==> src/rtl/pprm_sbox_pipe.sv <==
// pprm_sbox_pipe: pipelined multi-lane AES S-box / inverse S-box / raw GF(2^8) inverse.
// Define PPRM_SBOX_OPISO_EN for operand isolation (gated loads, zero output when idle).
module pprm_sbox_pipe #(
  parameter int LANES = 4,
  parameter int PIPE_DEPTH = 3
) (
  input  logic                 clk,
  input  logic                 rst,
  input  logic                 in_valid,
  output logic                 in_ready,
  input  logic [1:0]           in_mode,
  input  logic [8*LANES-1:0]   in_data,
  output logic                 out_valid,
  input  logic                 out_ready,
  output logic [1:0]           out_mode,
  output logic [8*LANES-1:0]   out_data,
  output logic                 busy
);
  localparam int W = 8*LANES;
  localparam int WI = 16*LANES;
`ifdef PPRM_SBOX_OPISO_EN
  localparam bit ISO = 1'b1;
`else
  localparam bit ISO = 1'b0;
`endif
  function automatic logic [7:0] gmul(input logic [7:0] a, input logic [7:0] b);
    logic [7:0] p, x;
    p = '0;
    x = a;
    for (int i = 0; i < 8; i++) begin
      p = b[i] ? p ^ x : p;
      x = x[7] ? {x[6:0], 1'b0} ^ 8'h1b : {x[6:0], 1'b0};
    end
    return p;
  endfunction
  function automatic logic [7:0] sq(input logic [7:0] a);
    return gmul(a, a);
  endfunction
  // Inversion as x^254 split in three: {x^2,x^3} -> {x^14,x^15} -> x^240*x^14
  function automatic logic [WI-1:0] f1(input logic [W-1:0] x, input logic [1:0] m);
    logic [WI-1:0] r;
    logic [7:0] b;
    r = '0;
    for (int i = 0; i < LANES; i++) begin
      b = x[8*i+:8];
      b = (m == 2'b01) ? {b[6:0], b[7]} ^ {b[4:0], b[7:5]} ^ {b[1:0], b[7:2]} ^ 8'h05 : b;
      r[16*i+:8] = gmul(sq(b), b);
      r[16*i+8+:8] = sq(b);
    end
    return r;
  endfunction
  function automatic logic [WI-1:0] f2(input logic [WI-1:0] q);
    logic [WI-1:0] r;
    logic [7:0] x12;
    r = '0;
    for (int i = 0; i < LANES; i++) begin
      x12 = sq(sq(q[16*i+:8]));
      r[16*i+:8] = gmul(x12, q[16*i+:8]);
      r[16*i+8+:8] = gmul(x12, q[16*i+8+:8]);
    end
    return r;
  endfunction
  function automatic logic [W-1:0] f3(input logic [WI-1:0] q, input logic [1:0] m);
    logic [W-1:0] r;
    logic [7:0] b;
    r = '0;
    for (int i = 0; i < LANES; i++) begin
      b = gmul(sq(sq(sq(sq(q[16*i+:8])))), q[16*i+8+:8]);
      r[8*i+:8] = (m == 2'b00) ?
        b ^ {b[6:0], b[7]} ^ {b[5:0], b[7:6]} ^ {b[4:0], b[7:5]} ^ {b[3:0], b[7:4]} ^ 8'h63 : b;
    end
    return r;
  endfunction
  logic          va, vb, vo, adv_a, adv_b, adv_o;
  logic [1:0]    ma, mb, mo;
  logic [WI-1:0] s1, s2, qa, qb;
  logic [W-1:0]  s3, qo;
  assign s1 = f1(in_data & {W{in_valid | ~ISO}}, in_mode);
  assign s2 = f2(qa & {WI{va | ~ISO}});
  assign s3 = f3(qb & {WI{vb | ~ISO}}, mb);
  generate
    if (PIPE_DEPTH >= 2) begin : g_a
      always_ff @(posedge clk)
        if (rst) begin
          va <= 1'b0;
          ma <= '0;
          qa <= '0;
        end else if (adv_a) begin
          va <= in_valid;
          if (in_valid | ~ISO) begin
            ma <= in_mode;
            qa <= s1;
          end
        end
      assign adv_a = ~va | adv_b;
    end else begin : g_na
      assign va = in_valid;
      assign ma = in_mode;
      assign qa = s1;
      assign adv_a = adv_b;
    end
    if (PIPE_DEPTH == 3) begin : g_b
      always_ff @(posedge clk)
        if (rst) begin
          vb <= 1'b0;
          mb <= '0;
          qb <= '0;
        end else if (adv_b) begin
          vb <= va;
          if (va | ~ISO) begin
            mb <= ma;
            qb <= s2;
          end
        end
      assign adv_b = ~vb | adv_o;
    end else begin : g_nb
      assign vb = va;
      assign mb = ma;
      assign qb = s2;
      assign adv_b = adv_o;
    end
  endgenerate
  always_ff @(posedge clk)
    if (rst) begin
      vo <= 1'b0;
      mo <= '0;
      qo <= '0;
    end else if (adv_o) begin
      vo <= vb;
      if (vb | ~ISO) begin
        mo <= mb;
        qo <= s3;
      end
    end
  assign adv_o = ~vo | out_ready;
  assign in_ready = adv_a & ~rst;
  assign out_valid = vo;
  assign out_mode = mo;
  assign out_data = qo & {W{vo | ~ISO}};
  assign busy = (PIPE_DEPTH >= 2 && va) | (PIPE_DEPTH == 3 && vb) | vo;
endmodule
==> config.mk <==
export PLATFORM = asap7
export DESIGN_NAME = pprm_sbox_pipe
export DESIGN_NICKNAME = d
export VERILOG_FILES = /design/src/rtl/pprm_sbox_pipe.sv
export SDC_FILE = /design/constraint.sdc
export NUM_CORES = 2
export LEC_CHECK = 0
export ABC_CLOCK_PERIOD_IN_PS = 725
export BUFFER_PORTS_ARGS = -buffer_cell BUFx2_ASAP7_75t_R
export CAP_MARGIN = 20
export CELL_PAD_IN_SITES_DETAIL_PLACEMENT = 0
export CELL_PAD_IN_SITES_GLOBAL_PLACEMENT = 1
export CORE_MARGIN = 1
export CORE_UTILIZATION = 35
export CORNER = BC
export CTS_CLUSTER_DIAMETER = 25
export CTS_CLUSTER_SIZE = 10
export DETAILED_ROUTE_END_ITERATION = 12
export PLACE_DENSITY = 0.75
export SETUP_SLACK_MARGIN = 50.0
export SYNTH_ARGS = -nofsm -noshare
export SYNTH_HDL_FRONTEND = slang
export SYNTH_SLANG_ARGS = --single-unit
==> constraint.sdc <==
# times in ps, capacitances in fF
create_clock -name clk -period 725 [get_ports clk]
set_clock_uncertainty 10 [all_clocks]
set_input_delay 72.5 -clock clk [delete_from_list [all_inputs] [get_ports clk]]
set_output_delay 72.5 -clock clk [all_outputs]
set_load 2 [all_outputs]
==> summary.txt <==
Detailed routing
  – WL final: between 10,000 and 15,000 um
  – Detailed Routing Iterations Pass 1: 6
  – Drt wl/cell: 2.313 um
  – DRC: 0
  – Vias/cell: 7.359
  – Via count: approximately 45,000
  – DRT antenna net count: 0
  – DR iter-0 viols: 652

Outcome
  – Status: complete, no violations

Clocking
  – Num CTS Buffers: 17
  – Clock sink count: 169
  – H-tree depth: 4
  – Reg clk slew, reported paths: between 10 and 15 ps
  – CTS root buf: BUFx16f
  – CTS Hold Bufs: 0
  – Max Buffers Root-to-Sink: 2
  – Skew-Pair Late Insertion Delay: 64 ps
  – TritonCTS clock tree: built

Timing
  – RSZ-0062 raised after global routing: true
  – Highest Clock Rate: 1443 MHz
  – Setup-failing EPs final: 0
  – Setup_tns: 0 ps
  – Min Tclk post-route: 693.1 ps
  – Worst slew pin tran: between 200 and 300 ps
  – Max-slew violation count: 0
  – Hold Vio Cnt, Final: 0
  – Max_slew headroom: 0.2128
  – Tcrit/Tclk final: 0.9560

Critical path
  – Stages on worst setup path: 28
  – Setup slack, reg-to-reg: 32 ps
  – Crit-path max FO: 8
  – WP data required: 757 ps
  – CP Capture Type: flip-flop
  – Critical path class: flip-flop to flip-flop
  – Max incr delay on CP: about 41 ps
  – CP most frequent cell: XNOR2x2
  – Buf+Inv Stages, Crit Path: 2
  – R2R cell count: 28
  – Slowest-stage cell, CP: DFFHQNx1
  – Crit path max-delay family: XOR/XNOR gates
  – R2r startpoint: qb[53]
  – Reg-to-Reg End: out_data[30]
  – Worst Path Arrival: 725 ps
  – Startpoint types: flip-flop

Final layout
  – # diodes: 0
  – Post-Route Utilization: 0.3684
  – Share of cells above drive strength 1: 0.6050
  – Area grow syn2layout: 4.622%
  – Nets: between 5,000 and 6,000

Hold path
  – HP Class: primary input to flip-flop
  – Hold wc startpoint: in_valid
  – Hold depth: 2
  – Worst hold path endpoint: va

Synthesis
  – Primary FF master, synth: DFFHQNx1
  – Synthesized instance count: about 5,600
  – Post-Syn Area per Cell: 0.1217 um^2
  – Sequential fraction of the synthesis area: 0.07209
  – Synth warn: 1
  – Syn Nets: about 5,700
  – Async set-reset flop share out of synthesis: 0
  – Cell Area, Synth: a little under 700 um^2
  – Synth cell types: 53
  – Number of synthesized register bits: between 150 and 200

Placement
  – DP Wirelength: 10,790 um
  – GP Congestion: 0.5651
  – I/O Buffers: 74

Global routing
  – Vias in the first global route: 40,480
  – Grt total ovfl: 0
  – Total GRT Usage: 0.07707
  – Largest net degree at the start of global routing: 70
  – First-pass GRT wire length: 21,690 um

Floorplan
  – Die Y: about 46 um
  – Die area: 2134 um^2
  – Initial Utilization: 0.3521
  – Top-Level Pins: 75
  – Row count: about 160
  – Die width: 46.20 um
  – Core area: a little under 2000 um^2

Flow run
  – MaxCap Viol Count: 0
==> layout make-up <==
type	count	area, um^2
Fill cell	9124	1226
Multi-Input combinational cell	4885	599.3
Sequential cell	169	49.50
Timing Repair Buffer	380	34.58
Tap cell	408	11.90
Inverter	214	9.579
Clock buffer	21	8.427
Clock inverter	10	1.939
==> sequential cells by signal, indices dropped and copies added (netlist names) <==
name       cells
va             1
out_valid      1
out_data      32
qa            64
mb             2
out_mode       2
qb            64
ma             2
vb             1
==> through the flow <==
stage                     hold WS [ps]  std cells  setup slack [ps]  area, um^2
after global routing             14.74       6087             15.79       715.2
after global placement           30.88       5890             11.99       686.7
after detailed placement         30.53       5891             7.800       686.8
after floorplan                  28.93       5618             29.13       684.6
final                            20.11       6087             31.89       715.2
after CTS                        5.658       6039             26.14       710.3
==> layout by cell type, fill, tap and decap left out, types with 14 or more instances in the layout <==
| cell type | n |
|---|---|
| NAND2x1 | 207 |
| XNOR2x2 | 1751 |
| XNOR2x1 | 50 |
| BUFx2 | 76 |
| AOI22x1 | 14 |
| AOI21x1 | 67 |
| OAI21x1 | 52 |
| AO221x1 | 27 |
| NAND3x1 | 22 |
| BUFx24 | 18 |
| OR2x2 | 233 |
| AO32x1 | 35 |
| DFFHQNx1 | 154 |
| OA21x2 | 122 |
| XOR2x2 | 165 |
| OR3x1 | 122 |
| NOR3x1 | 21 |
| BUFx3 | 260 |
| DFFHQNx2 | 15 |
| NOR2x1 | 736 |
| AND2x2 | 451 |
| BUFx6f | 37 |
| OA211x2 | 165 |
| AO22x1 | 19 |
| INVx1 | 203 |
| AND3x1 | 108 |
| AOI211x1 | 16 |
| AO21x1 | 354 |
==> worst max path at each step <==
stage | endpoint | slack, ps | start
6_report | out_data[30] | 32 | qb[53]
5_1_grt | out_data[30] | 16 | qb[53]
4_1_cts | out_data[30] | 26 | qb[53]
3_5_place_dp | out_data[25] | 8 | qb[52]
3_3_place_gp | out_data[25] | 12 | qb[52]
2_1_floorplan | out_data[26] | 29 | qb[52]
==> Yosys cell counts (26+ instances only) <==
cell	instances	area, um^2
XNOR2x2	1751	280.8
NOR2x1	742	64.91
AND2x2	456	39.89
AO21x1	366	32.02
BUFx2	299	21.80
OR2x2	233	20.38
NAND2x1	210	18.37
INVx1	209	9.142
DFFHQNx1	169	49.28
OA211x2	165	19.25
XOR2x2	165	26.46
OR3x1	126	11.02
OA21x2	122	12.45
AND3x1	110	9.623
AOI21x1	67	7.815
OAI21x1	52	6.065
XNOR2x1	49	8.573
AO32x1	35	4.082
AO221x1	28	4.082
NAND3x1	26	4.170
==> metal layers <==
| metal | routed length [um] | share of wire | global-route usage |
|---|---|---|---|
| M5 | 89 | 0.0063 | 0.007034 |
| M3 | 7028 | 0.50 | 0.1596 |
| M2 | 6307 | 0.45 | 0.1953 |
| M7 | 0 | 0 | 0 |
| M6 | 0 | 0 | 0 |
| M4 | 655 | 0.047 | 0.008934 |
==> cells by family after synthesis <==
kind of cell               synth area share
and+or+nand+nor                      0.2597
xor gates and xnor gates             0.4628
AOI/OAI and AO/OA                    0.1497
buffers and inverters               0.05447
DFF                                 0.07209
adders and majority gates          0.001152
==> repair_timing <==
item,4_1_cts,5_1_grt
pin swaps,145,97
gates cloned,2,1
setup buffers,115,47
hold endpoints to repair,0,0
gates resized for setup,60,11
endpoints found under the setup margin,32,32
Power is not shown: default switching activity piles up to over one toggle a cycle in this logic, so the estimate is an artifact.
